`src/rtl/l2_port_arbiter_pkg.sv`:
```
// Shared definitions for the L2 port arbiter: FSM encodings and default sizes.
package l2_port_arbiter_pkg;

  // Default L1 line payload width in bits.
  localparam int L1_LINE_WIDTH = 128;

  // Default number of ISSUE cycles allowed before the watchdog flags an error.
  localparam int ARB_TIMEOUT_CYC = 1024;

  // Arbiter transaction phases.
  typedef enum logic [1:0] {
    ARB_IDLE    = 2'd0,
    ARB_ISSUE   = 2'd1,
    ARB_RESP    = 2'd2,
    ARB_HOLDOFF = 2'd3
  } arb_state_t;

endpackage

```
`src/rtl/l2_port_arbiter_rr_picker.sv`:
```
// Combinational round-robin picker: returns the first set request at or
// above the pointer, wrapping from N-1 back to 0.
module l2_port_arbiter_rr_picker #(
  parameter  int N     = 2,
  localparam int IDX_W = $clog2(N)
) (
  input  logic [N-1:0]     req,
  input  logic [IDX_W-1:0] ptr,
  output logic             valid,
  output logic [IDX_W-1:0] idx
);

  int cand;

  // Walk offsets from farthest to nearest so the nearest requester wins.
  always_comb begin
    valid = 1'b0;
    idx   = '0;
    cand  = 0;
    for (int off = N - 1; off >= 0; off--) begin
      cand = int'(ptr) + off;
      if (cand >= N) cand = cand - N;
      if (req[cand]) begin
        valid = 1'b1;
        idx   = IDX_W'(cand);
      end
    end
  end

endmodule

```
`src/rtl/l2_port_arbiter.sv`:
```
// Round-robin arbiter that shares one L2 request port among several L1
// caches, serialises their line transactions, routes the response back to
// the granted requester and flags an L2 that never answers.
module l2_port_arbiter
  import l2_port_arbiter_pkg::*;
#(
  parameter  int NUM_PORTS   = 2,
  parameter  int ADDR_W      = 32,
  parameter  int LINE_W      = L1_LINE_WIDTH,
  parameter  int TIMEOUT_CYC = ARB_TIMEOUT_CYC,
  localparam int IDX_W       = $clog2(NUM_PORTS)
) (
  input  logic                        clk,
  input  logic                        rst_n,
  input  logic [NUM_PORTS*ADDR_W-1:0] req_addr,
  input  logic [NUM_PORTS*LINE_W-1:0] req_wdata,
  input  logic [NUM_PORTS-1:0]        req_rd,
  input  logic [NUM_PORTS-1:0]        req_wr,
  output logic [LINE_W-1:0]           req_rdata,
  output logic [NUM_PORTS-1:0]        req_ready,
  output logic [ADDR_W-1:0]           l2_addr,
  output logic [LINE_W-1:0]           l2_wdata,
  output logic                        l2_rd,
  output logic                        l2_wr,
  input  logic [LINE_W-1:0]           l2_rdata,
  input  logic                        l2_ready,
  output logic [IDX_W-1:0]            grant_id,
  output logic                        busy,
  output logic                        timeout_err
);

  localparam int CNT_W = $clog2(TIMEOUT_CYC + 1);

  arb_state_t       state;
  logic [IDX_W-1:0] rr_ptr;
  logic [CNT_W-1:0] wd_cnt;
  logic [NUM_PORTS-1:0] request;
  logic             pick_valid;
  logic [IDX_W-1:0] pick_idx;

  // A port is requesting when either of its read or write lines is high.
  always_comb begin
    request = req_rd | req_wr;
  end

  l2_port_arbiter_rr_picker #(
    .N(NUM_PORTS)
  ) u_picker (
    .req  (request),
    .ptr  (rr_ptr),
    .valid(pick_valid),
    .idx  (pick_idx)
  );

  // Transaction FSM with registered outputs, latched request and watchdog.
  always_ff @(posedge clk or negedge rst_n) begin
    if (!rst_n) begin
      state       <= ARB_IDLE;
      rr_ptr      <= '0;
      wd_cnt      <= '0;
      grant_id    <= '0;
      l2_addr     <= '0;
      l2_wdata    <= '0;
      l2_rd       <= 1'b0;
      l2_wr       <= 1'b0;
      req_rdata   <= '0;
      req_ready   <= '0;
      busy        <= 1'b0;
      timeout_err <= 1'b0;
    end else begin
      case (state)
        ARB_IDLE: begin
          if (pick_valid) begin
            grant_id <= pick_idx;
            l2_addr  <= req_addr[int'(pick_idx)*ADDR_W +: ADDR_W];
            l2_wdata <= req_wdata[int'(pick_idx)*LINE_W +: LINE_W];
            // A port asserting both read and write is served as a write.
            l2_wr    <= req_wr[pick_idx];
            l2_rd    <= req_rd[pick_idx] & ~req_wr[pick_idx];
            wd_cnt   <= '0;
            busy     <= 1'b1;
            state    <= ARB_ISSUE;
          end
        end
        ARB_ISSUE: begin
          if (wd_cnt < CNT_W'(TIMEOUT_CYC)) wd_cnt <= wd_cnt + CNT_W'(1);
          if (wd_cnt >= CNT_W'(TIMEOUT_CYC - 1)) timeout_err <= 1'b1;
          if (l2_ready) begin
            req_rdata <= l2_rdata;
            l2_rd     <= 1'b0;
            l2_wr     <= 1'b0;
            req_ready <= NUM_PORTS'(1) << grant_id;
            rr_ptr    <= (grant_id == IDX_W'(NUM_PORTS - 1)) ? '0 : grant_id + IDX_W'(1);
            state     <= ARB_RESP;
          end
        end
        ARB_RESP: begin
          req_ready <= '0;
          state     <= ARB_HOLDOFF;
        end
        ARB_HOLDOFF: begin
          busy  <= 1'b0;
          state <= ARB_IDLE;
        end
        default: begin
          state <= ARB_IDLE;
        end
      endcase
    end
  end

endmodule

```
`config.mk`:
```
export PLATFORM = ihp-sg13g2
export DESIGN_NAME = l2_port_arbiter
export DESIGN_NICKNAME = d
export VERILOG_FILES = /design/src/rtl/l2_port_arbiter_pkg.sv /design/src/rtl/l2_port_arbiter_rr_picker.sv /design/src/rtl/l2_port_arbiter.sv
export SDC_FILE = /design/constraint.sdc
export NUM_CORES = 1
export LEC_CHECK = 0
export BUFFER_PORTS_ARGS = -buffer_cell sg13g2_buf_2
export CAP_MARGIN = 20
export CORE_MARGIN = 25
export CORE_UTILIZATION = 50
export CTS_BUF_LIST = sg13g2_buf_2
export CTS_CLUSTER_SIZE = 4
export DETAILED_ROUTE_END_ITERATION = 12
export PLACE_DENSITY_LB_ADDON = 0.12
export SLEW_MARGIN = 10
export SYNTH_ARGS = -nofsm -noshare
export SYNTH_HDL_FRONTEND = slang
export SYNTH_SLANG_ARGS = --single-unit
```
`constraint.sdc`:
```
create_clock -name clk -period 2.25 [get_ports clk]
set_clock_uncertainty 0.1 [all_clocks]
set_input_delay 0.225 -clock clk [delete_from_list [all_inputs] [get_ports clk]]
set_output_delay 0.225 -clock clk [all_outputs]
set_load 0.05 [all_outputs]
```
==> flow_summary.rst, run 1 <==
.. list-table::
   :header-rows: 1

   * - Metric
     - Value
   * - Run status
     - complete, but fails checks
   * - Violations in the final reports
     - fanout limit
   * - Total global-route track usage
     - 17.4%
   * - WL/cell
     - 39.2 um
   * - Clock tree from TritonCTS
     - built
   * - Register bit total from synthesis
     - 309
   * - Number of global-route vias before repair
     - 16,300
   * - Global-route wire length before repair
     - 142,000 um
   * - Slew at the pin closest to its max-slew limit
     - 0.399 ns
   * - Worst slew margin relative to its limit
     - 84.1%
   * - Util after Layout
     - 82.7%
   * - Depth of the worst register-to-register path
     - 9
   * - Wirelength, routed
     - 105,000 um
   * - Critical-path maximum fanout
     - 8
   * - Total leakage power
     - 986 nW
   * - Proportion of layout cells with a drive suffix above 1
     - 32.6%
   * - Setup-violating endpoint count in the final report
     - 0
   * - Total number of clock tree sinks
     - 309
   * - Pin count of the biggest net entering global routing
     - 17
   * - Layout filler cell count
     - 1,519
   * - Synthesized Nets
     - 1,718
   * - Core Box Area
     - 48,700 um2
   * - Number of clock buffers inserted by TritonCTS
     - 96
   * - Final TNS setup
     - 0 ns
   * - Total Die Area
     - 74,400 um2
   * - Row cnt
     - 58
   * - Pins over their fanout limit
     - 1
   * - Horizontal die dimension
     - 273 um
   * - Warnings, synthesis
     - 1
   * - Count of vias placed by the detailed router
     - 16,900
   * - WS Path Type
     - reg2reg
   * - Power density over cell area
     - 718 nW/um2
   * - Count of input and output buffers
     - 749
   * - Final hold slack
     - 0.0552 ns
   * - Fmax
     - 0.495 GHz
   * - Buffer cell driving the clock tree root
     - sg13g2_buf_2
   * - Startpoint Class
     - flop
   * - Critical Path AT
     - 2.29 ns
   * - Post-DRT Antenna Nets
     - 0
   * - Peak VDD IR
     - 15.5 mV
   * - Total iterations of the first detailed-routing run
     - 5
   * - Sequential cell area
     - 15,100 um2
   * - Initial DRC Count
     - 1,745
   * - Time the worst path needs with I/O delays and setup
     - 2.02 ns
   * - N_taps
     - 0
   * - Sequential fraction of the synthesis area
     - 61.1%
   * - Effective utilization at floorplan
     - 50.9%
   * - Count of inserted antenna diode cells
     - 0
   * - Area taken by multi-input logic gates
     - 7500 um2
   * - Reg-to-Reg Start
     - state[0]
   * - Number of H-tree levels
     - 4
   * - Avg Synthesized Cell Area
     - 19.6 um2
   * - DRC violations left
     - 0
   * - Critical Path End Type
     - flop
   * - Worst reg2reg setup slack
     - 0.23 ns
   * - Post-CTS Setup Inserts
     - 0
   * - Max-slew violation count
     - 0
   * - Post-CTS sizing
     - 0
   * - Final number of hold-violating endpoints
     - 0
   * - Area delta synth->final
     - 62.4%
   * - Worst-Skew Late Latency
     - 0.48 ns
   * - Most used flip-flop cell after synthesis
     - sg13g2_dfrbpq_1
   * - Post-DR vias/cell
     - 6.31
   * - RSZ-0062 raised after global routing
     - false
   * - Endpoint of the worst-slack reg-to-reg timing path
     - l2_wdata[122]
   * - Launch point of the critical path
     - state[0]
   * - Cells after Synth
     - 1,263
   * - Detailed Place HPWL
     - 69,800 um
   * - Post-synthesis instance area
     - 24,800 um2
   * - Number of distinct library cells after synthesis
     - 32
   * - End point of the critical path
     - l2_wdata[122]
   * - I/O pins
     - 750
   * - Clock-pin slew reported for the worst setup and hold paths after clock tree synthesis
     - 0.05 ns
   * - Req. time, crit path
     - 2.52 ns
   * - GRT overflow
     - 0
   * - Final #Nets
     - 3,130
   * - Post-route clock period utilization
     - 89.7%
   * - Count of maximum capacitance violations
     - 0
   * - Worst min-delay path category
     - in2reg
   * - Weighted congestion reported at the end of routability-driven placement
     - 0.647
   * - Maximum clock path buffer count
     - 3
   * - Y dimension of the die
     - 273 um
   * - Number of antenna violations at the first check in global routing
     - 1
sequential cells by signal, indices dropped and copies added (netlist names):
register and flops:
l2_wr 1, busy 1, l2_wdata 128, wd_cnt 11, timeout_err 1, grant_id 1
req_rdata 128, l2_rd 1, state 2, l2_addr 32, rr_ptr 1, req_ready 2
timing repair:
action,4_1_cts,5_1_grt
endpoints found under the setup margin,0,0
hold buffers,446,7
endpoints found under the hold margin,295,10
per-layer routing:
layer   wire, um  global-route usage (%)  vias to the layer above
Metal4     10800                    2.54                       58
Metal5       737                   0.200                        -
Metal2     50200                    43.5                     8182
Metal1         -                       -                     7378
Metal3     43300                    25.6                     1287
critical path: stages, from the launching register on:
cell and delay (ns):
sg13g2_dfrbpq_1 0.25, sg13g2_nor2_2 0.12, sg13g2_nand2_1 0.26, sg13g2_buf_8 0.17, sg13g2_buf_4 0.08, sg13g2_buf_1 0.14, sg13g2_buf_1 0.17, sg13g2_a21oi_1 0.13
sg13g2_a22oi_1 0.10, sg13g2_dlygate4sd3_1 0.40
synthesized netlist by cell type (4+ instances only):
master	number	area, um2
sg13g2_nand3_1	8	72.6
sg13g2_buf_1	14	102
sg13g2_buf_4	14	203
sg13g2_a21oi_1	167	1520
sg13g2_dfrbpq_1	309	15100
sg13g2_buf_2	45	408
sg13g2_a21o_1	4	50.8
sg13g2_mux2_1	129	2340
sg13g2_a22oi_1	163	1770
sg13g2_o21ai_1	17	154
sg13g2_inv_1	166	904
sg13g2_nand2_1	171	1240
sg13g2_buf_8	23	543
sg13g2_nor2_1	7	50.8
cell families (layout without fill, tap and decap cells):
logic type	after synthesis	count (layout)	share of synthesized area, %
buffers and inverters	262	1679	8.71
AO/OA/AOI/OAI	351	351	14.1
XOR/XNOR	3	3	0.176
flip-flops	309	309	61.1
multiplexers	129	129	9.44
AND/OR/NAND/NOR	209	209	6.54
layout make-up:
class / instances / area share (%)
clock buffers: 97 / 2.19
clock inverters: 6 / 0.0856
inverters: 166 / 2.24
multi-input cells: 692 / 18.6
flip-flops and latches: 309 / 37.6
repair buffers: 1410 / 39.3
report_power, final:
group          internal, mW  switching (mW)  total [mW]
Sequential             11.0            1.13        12.2
Clock                 0.851            1.45        2.31
Combinational          5.86            8.58        14.4
worst min-delay path by stage:
stage | start | end | cells after the start
after floorplan | rr_ptr | rr_ptr | 2
after global placement | req_ready[0] | req_ready[0] | 2
after detailed placement | timeout_err | timeout_err | 1
after CTS | l2_rdata[81] | req_rdata[81] | 2
after global routing | req_wr[0] | l2_wr | 3
final | req_wr[0] | l2_wr | 3
cell usage in the layout (no fill, tap or decap), types with 2 or more instances in the layout:
cell	instances
sg13g2_buf_2	861
sg13g2_dlygate4sd3_1	453
sg13g2_dfrbpq_1	309
sg13g2_buf_1	186
sg13g2_inv_1	171
sg13g2_nand2_1	171
sg13g2_a21oi_1	167
sg13g2_a22oi_1	163
sg13g2_mux2_1	129
sg13g2_o21ai_1	17
sg13g2_nand3_1	8
sg13g2_nor2_1	7
sg13g2_a21o_1	4
sg13g2_buf_8	4
sg13g2_nand4_1	3
sg13g2_and2_1	3
sg13g2_buf_4	3
sg13g2_or4_1	2
sg13g2_or2_1	2
sg13g2_nor3_1	2
sg13g2_xor2_1	2
per-stage QoR:
stage	total power, mW	worst slack, ns	area [um2]	std cells
3_5_place_dp	23.2	0.495	32000	2124
6_report	28.9	0.231	40300	2680
3_3_place_gp	23.0	0.623	31900	2122
5_1_grt	29.9	0.0469	40300	2680
4_1_cts	27.9	0.276	40200	2673
2_1_floorplan	19.6	1.14	24800	1263
Note: power is estimated with default switching activity, not from simulation.
==> run 2: changes to the inputs <==
RECOVER_POWER = 50   (was default)
==> run 2 against run 1 <==
The run still ends with fanout limit unresolved. Hold slack better by 0.014 ns. Maximum frequency shrank 0.76%. Flip-flop and latch count is the same. Wire length barely moved. Global-route usage did not move. Critical path depth is the same. Sequential power is essentially flat. Critical path type unchanged. Largest cell class unchanged. Largest power group unchanged. Highest routed layer unchanged.
==> flow_summary.rst, run 2 (same netlist as run 1, synthesis figures left out) <==
.. list-table::
   :header-rows: 1

   * - Metric
     - Value
   * - Fmax
     - 0.492 GHz (-0.76%)
   * - Detailed Place HPWL
     - 69,800 um (unchanged)
   * - Total leakage power
     - 982 nW (-0.34%)
   * - Endpoint of the worst-slack reg-to-reg timing path
     - l2_wdata[122]
   * - Post-CTS sizing
     - 0 (unchanged)
   * - Area delta synth->final
     - 61.2%
   * - Proportion of layout cells with a drive suffix above 1
     - 27.2% (-5.4 points)
   * - Reg-to-Reg Start
     - state[0]
   * - RSZ-0062 raised after global routing
     - false
   * - Launch instance of the worst min-delay path
     - req_wr[0]
   * - Number of global-route vias before repair
     - 16,300 (unchanged)
   * - Clock tree from TritonCTS
     - built
   * - Placed instance area
     - 32,000 um2 (unchanged)
   * - I/O pins
     - 750 (unchanged)
   * - Total Die Area
     - 74,400 um2 (unchanged)
   * - Util after Layout
     - 82.0% (-0.61 points)
   * - Count of vias placed by the detailed router
     - 16,900 (+0.11%)
   * - Post-route clock period utilization
     - 90.4% (+0.69 points)
   * - Final #Nets
     - 3,130 (unchanged)
   * - Power density over cell area
     - 716 nW/um2 (-0.25%)
   * - Max-slew violation count
     - 0 (unchanged)
   * - WL/cell
     - 39.2 um (about the same)
   * - Worst slew margin relative to its limit
     - 81.4% (-2.7 points)
   * - Cell-by-cell listing of the critical path
     - nor2_2 > nand2_1 > buf_8 > buf_4 > buf_1 > buf_1 > a21oi_1 > a22oi_1 > dlygate4sd3_1
   * - Maximum clock path buffer count
     - 3 (unchanged)
   * - Worst reg2reg setup slack
     - 0.22 ns (-0.02 ns)
   * - Total global-route track usage
     - 17.4% (unchanged)
   * - Global-route wire length before repair
     - 142,000 um (unchanged)
   * - Post-DR vias/cell
     - 6.31 (+0.11%)
   * - Req. time, crit path
     - 2.52 ns (about the same)
   * - Slew at the pin closest to its max-slew limit
     - 0.467 ns (+0.0682 ns)
   * - Time the worst path needs with I/O delays and setup
     - 2.03 ns (+0.0155 ns)
   * - Number of clock buffers inserted by TritonCTS
     - 96 (unchanged)
   * - Depth of the worst register-to-register path
     - 9 (unchanged)
   * - Y dimension of the die
     - 273 um (unchanged)
   * - Weighted congestion reported at the end of routability-driven placement
     - 0.647 (unchanged)
   * - Row cnt
     - 58 (unchanged)
   * - Final number of hold-violating endpoints
     - 0 (unchanged)
   * - Number of antenna violations at the first check in global routing
     - 1 (unchanged)
   * - Pin count of the biggest net entering global routing
     - 17 (unchanged)
   * - Critical Path AT
     - 2.30 ns (about the same)
   * - Horizontal die dimension
     - 273 um (unchanged)
   * - Biggest registers after layout
     - l2_wdata x128, req_rdata x128, l2_addr x32
   * - Worst min-delay path category
     - in2reg
   * - Run status
     - complete, but fails checks
   * - Effective utilization at floorplan
     - 50.9% (unchanged)
   * - Pins over their fanout limit
     - 1 (unchanged)
   * - Hold Path Stages
     - 3 (unchanged)
   * - Critical Path End Type
     - flop
   * - Count of inserted antenna diode cells
     - 0 (unchanged)
   * - Buffer cell driving the clock tree root
     - sg13g2_buf_2
   * - Worst Hold Path EP
     - l2_wr
   * - GRT overflow
     - 0 (unchanged)
   * - Finished Cell Area
     - 40,000 um2 (-0.74%)
   * - Worst-Skew Late Latency
     - 0.48 ns (about the same)
   * - Peak VDD IR
     - 15.4 mV (-0.13%)
   * - Count of input and output buffers
     - 749 (unchanged)
   * - Critical-path maximum fanout
     - 8 (unchanged)
   * - Initial DRC Count
     - 1,637 (-6.2%)
   * - Final hold slack
     - 0.0689 ns (+0.0137 ns)
   * - Violations in the final reports
     - fanout limit
   * - Setup-violating endpoint count in the final report
     - 0 (unchanged)
   * - Post-DRT Antenna Nets
     - 0 (unchanged)
   * - Total iterations of the first detailed-routing run
     - 5 (unchanged)
   * - Count of maximum capacitance violations
     - 0 (unchanged)
   * - Post-Place Cells
     - 2,124 (unchanged)
   * - Final TNS setup
     - 0 ns (unchanged)
   * - Core Box Area
     - 48,700 um2 (unchanged)
   * - Startpoint Class
     - flop
   * - DRC violations left
     - 0 (unchanged)
   * - WS Path Type
     - reg2reg
   * - Total number of clock tree sinks
     - 309 (unchanged)
   * - Post-layout instance count excluding filler cells
     - 2,680 (unchanged)
   * - Number of H-tree levels
     - 4 (unchanged)
   * - Wirelength, routed
     - 105,000 um (about the same)
   * - N_taps
     - 0 (unchanged)
   * - Critical path's most frequent cell
     - sg13g2_buf_1
   * - Clock-pin slew reported for the worst setup and hold paths after clock tree synthesis
     - 0.05 ns (about the same)
   * - Highest-count cells in the layout ignoring fill and taps
     - sg13g2_buf_2, sg13g2_dlygate4sd3_1, sg13g2_buf_1
   * - Slowest stage delay, CP
     - 0.40 ns (about the same)
   * - Slowest stage cell, crit path
     - sg13g2_dlygate4sd3_1
   * - Leading cell type in the layout, fill and taps excluded
     - sg13g2_buf_2
[run 2: final cells by class]
type / count / area (um2)
repair buffers: 1410 / 15500
flip-flops and latches: 309 / 15100
fillers: 1624 / 8750
multi-input cells: 692 / 7490
inverters: 166 / 904
clock buffers: 97 / 880
clock inverters: 6 / 34.5
[run 2: power breakdown]
| part | internal [mW] | total (mW) | switching [mW] |
|---|---|---|---|
| Sequential | 11.0 | 12.1 | 1.11 |
| Combinational | 5.59 | 14.2 | 8.59 |
| Clock | 0.851 | 2.31 | 1.45 |
| Total | 17.5 | 28.6 | 11.2 |
[run 2: per-stage QoR]
step / power [mW] / setup WS (ns)
final: 28.6 / 0.216
after global routing: 29.6 / 0.0560
after CTS: 27.9 / 0.276
after detailed placement: 23.2 / 0.495
after global placement: 23.0 / 0.623
after floorplan: 19.6 / 1.14
[run 2: timing repair]
| action | CTS | global route |
|---|---|---|
| hold buffers | 446 | 7 |
| endpoints found under the hold margin | 295 | 10 |
| setup endpoints to repair | 0 | 0 |
| setup buffers | 0 | 0 |
[run 2: worst max-delay path by stage]
| stage | from | end | slack (ns) | depth (start not counted) |
|---|---|---|---|---|
| after global routing | state[0] | l2_wdata[122] | 0.06 | 9 |
| final | state[0] | l2_wdata[122] | 0.22 | 9 |
| after global placement | req_rd[0] | l2_wdata[51] | 0.62 | 8 |
| after floorplan | state[0] | req_rdata[100] | 1.14 | 8 |
| after CTS | state[0] | l2_addr[23] | 0.28 | 9 |
| after detailed placement | req_rd[0] | l2_addr[22] | 0.50 | 9 |
[run 2: routing by layer]
metal | vias to the layer above | global-route usage [%] | routed length (um)
Metal2 | 8177 | 43.5 | 50400
Metal3 | 1306 | 25.6 | 43200
Metal5 | - | 0.200 | 763
Metal1 | 7377 | - | -
Metal4 | 63 | 2.54 | 10600
[run 2: critical path, delay by kind of cell, from the launching register on]
kind            cells  cell delay [ns]
buf+inv             5             0.97
simple gates        2             0.37
compound gates      2             0.24
flops               1             0.24
==> run 3: changes to the inputs <==
CORE_ASPECT_RATIO = 1.25   (was default)
==> run 3 against run 2 <==
Design area about the same. Sequential share of layout area about the same. Critical path type is now in2reg. Wire length increased by 3.4%. Final cell count decreased by 0.37%. The run still ends with fanout limit unresolved. Sequential power about the same. Highest routed layer unchanged.
==> flow_summary.rst, run 3 (same netlist as run 1, synthesis figures left out) <==
.. list-table::
   :header-rows: 1

   * - Metric
     - Value
   * - Run status
     - complete, but fails checks
   * - Violations in the final reports
     - fanout limit
   * - Count of vias placed by the detailed router
     - 17,300 (+2.0%)
   * - Final number of hold-violating endpoints
     - 0 (unchanged)
   * - Clock tree from TritonCTS
     - built
   * - N_taps
     - 0 (unchanged)
   * - Effective utilization at floorplan
     - 50.8% (-0.11 points)
   * - Initial DRC Count
     - 2,010 (+23%)
   * - Req. time, crit path
     - 2.54 ns (+0.02 ns)
   * - Critical-path maximum fanout
     - 8 (unchanged)
   * - Clock-pin slew reported for the worst setup and hold paths after clock tree synthesis
     - 0.05 ns (about the same)
   * - Worst-Skew Late Latency
     - 0.50 ns (+0.02 ns)
   * - Sequential share of power
     - 42.1% (-0.3 points)
   * - Biggest registers after layout
     - l2_wdata x128, req_rdata x128, l2_addr x32
   * - Row cnt
     - 65 (+12%)
   * - Power density over cell area
     - 723 nW/um2 (+0.94%)
   * - Wirelength, routed
     - 109,000 um (+3.4%)
   * - Total leakage power
     - 993 nW (+1.1%)
   * - Post-CTS sizing
     - 0 (unchanged)
   * - RSZ-0062 raised after global routing
     - false
   * - Buffer cell driving the clock tree root
     - sg13g2_buf_2
   * - Proportion of layout cells with a drive suffix above 1
     - 27.7% (+0.51 points)
   * - Area delta synth->final
     - 61.1% (about the same)
   * - Final #Nets
     - 3,122 (-0.26%)
   * - DRC violations left
     - 0 (unchanged)
   * - Number of H-tree levels
     - 4 (unchanged)
   * - I/O pins
     - 750 (unchanged)
   * - Share of total power consumed by net switching
     - 39.5% (+0.52 points)
   * - Count of inserted antenna diode cells
     - 0 (unchanged)
   * - Y dimension of the die
     - 299 um (+9.6%)
   * - Post-DR vias/cell
     - 6.46 (+2.3%)
   * - Final TNS setup
     - 0 ns (unchanged)
   * - Count of input and output buffers
     - 749 (unchanged)
   * - GRT overflow
     - 0 (unchanged)
   * - Pins over their fanout limit
     - 1 (unchanged)
   * - Placed instance area
     - 31,900 um2 (-0.26%)
   * - Slew at the pin closest to its max-slew limit
     - 0.335 ns (-0.132 ns)
   * - Combinational Power Share
     - 49.7% (+0.2 points)
   * - Global-route wire length before repair
     - 144,000 um (+1.6%)
   * - Critical Path End Type
     - flop
   * - Fmax
     - 0.457 GHz (-7.1%)
   * - Max-slew violation count
     - 0 (unchanged)
   * - Setup-violating endpoint count in the final report
     - 0 (unchanged)
   * - Maximum clock path buffer count
     - 3 (unchanged)
   * - WL/cell
     - 40.7 um (+3.8%)
   * - Count of maximum capacitance violations
     - 0 (unchanged)
   * - WS Path Type
     - in2reg
   * - Worst slew margin relative to its limit
     - 86.6% (+5.3 points)
   * - Total global-route track usage
     - 17.6% (+0.19 points)
   * - Total number of clock tree sinks
     - 309 (unchanged)
   * - Total iterations of the first detailed-routing run
     - 5 (unchanged)
   * - Switch Pwr
     - 11.4 mW (+2.2%)
   * - Internal cell power
     - 17.5 mW (about the same)
   * - Pin count of the biggest net entering global routing
     - 17 (unchanged)
   * - Post-route clock period utilization
     - 97.3% (+6.9 points)
   * - Detailed Place HPWL
     - 69,400 um (-0.45%)
   * - Horizontal die dimension
     - 249 um (-8.6%)
   * - Finished Cell Area
     - 39,900 um2 (about the same)
   * - Overall Power
     - 28.9 mW (+0.85%)
   * - Total Die Area
     - 74,500 um2 (+0.19%)
   * - Post-DRT Antenna Nets
     - 0 (unchanged)
   * - Time the worst path needs with I/O delays and setup
     - 2.19 ns (+0.156 ns)
   * - Number of global-route vias before repair
     - 16,600 (+1.9%)
   * - Worst min-delay path category
     - in2reg
   * - Core Box Area
     - 48,800 um2 (+0.21%)
   * - Highest-count cells in the layout ignoring fill and taps
     - sg13g2_buf_2, sg13g2_dlygate4sd3_1, sg13g2_dfrbpq_1
   * - Weighted congestion reported at the end of routability-driven placement
     - 0.670 (+3.5%)
   * - Peak VDD IR
     - 26.6 mV (+72%)
   * - Number of clock buffers inserted by TritonCTS
     - 95 (-1.0%)
   * - Share of power burned in the clock network
     - 8.2% (about the same)
   * - Critical Path AT
     - 2.48 ns (+0.18 ns)
   * - Number of antenna violations at the first check in global routing
     - 1 (unchanged)
   * - Startpoint Class
     - primary input
   * - Final hold slack
     - 0.110 ns (+0.0414 ns)
   * - Leading cell type in the layout, fill and taps excluded
     - sg13g2_buf_2
run 3: changes by cell type in the layout (fill, tap and decap cells not counted):
cell | before | now
sg13g2_buf_1 | 329 | 307
sg13g2_buf_2 | 720 | 735
sg13g2_buf_4 | 3 | 0
sg13g2_buf_8 | 2 | 3
sg13g2_dlygate4sd3_1 | 453 | 455
sg13g2_inv_1 | 171 | 169
sg13g2_inv_2 | 1 | 0
sg13g2_nand2_1 | 171 | 172
sg13g2_nand2_2 | 1 | 0
run 3: timing repair:
item / 4_1_cts / 5_1_grt
endpoints found under the setup margin: 0 / 0
hold buffers: 444 / 11
setup buffers: 0 / 0
endpoints found under the hold margin: 295 / 17
run 3: layer usage:
layer   track usage (%)  wire length, um
Metal2             43.4            51100
Metal3             26.6            45500
Metal4             1.97            11300
Metal5            0.247              737
run 3: path summary, 6_finish.rpt:
kind                       slack [ns]    startpoint  cells past startpoint             to
max                              0.06     req_wr[0]                     10    l2_addr[22]
min                              0.11     req_rd[0]                      4          l2_wr
max reg2reg                      0.15      state[0]                      8    l2_addr[22]
min reg2reg                      0.20  req_ready[0]                      2   req_ready[0]
max in group asynchronous        0.69         rst_n                      6  req_rdata[30]
min in group asynchronous        0.37         rst_n                      2    l2_addr[20]
run 3: power by group through the flow:
stage               clock network, mW  logic, mW  registers (mW)
floorplan                           0       3.52            16.1
global placement                    0       11.0            12.0
detailed placement                  0       11.2            12.0
CTS                              2.14       13.7            12.0
global route                     2.54       14.9            12.3
finish                           2.37       14.3            12.2
run 3: layout make-up:
cell class              count  area (um2)
repair buffers           1403       15500
flip-flops and latches    309       15100
fillers                  1623        8890
multi-input cells         692        7490
inverters                 166         904
clock buffers              97         880
clock inverters             3        16.3
run 3: stage by stage:
step / worst slack (ns) / utilization [%] / std cells
2_1_floorplan: 1.14 / - / 1263
3_3_place_gp: 0.530 / 65.3 / 2115
3_5_place_dp: 0.512 / 65.3 / 2115
4_1_cts: 0.292 / 82.0 / 2659
5_1_grt: 0.0250 / 81.8 / 2670
6_report: 0.0597 / 81.8 / 2670
run 3: critical path: stages:
cell and delay, ns:
sg13g2_dlygate4sd3_1 0.37, sg13g2_buf_1 0.12, sg13g2_or4_1 0.28, sg13g2_nand2_1 0.21
sg13g2_buf_2 0.20, sg13g2_buf_1 0.18, sg13g2_buf_1 0.21, sg13g2_a21oi_1 0.10
sg13g2_a22oi_1 0.16, sg13g2_dlygate4sd3_1 0.42
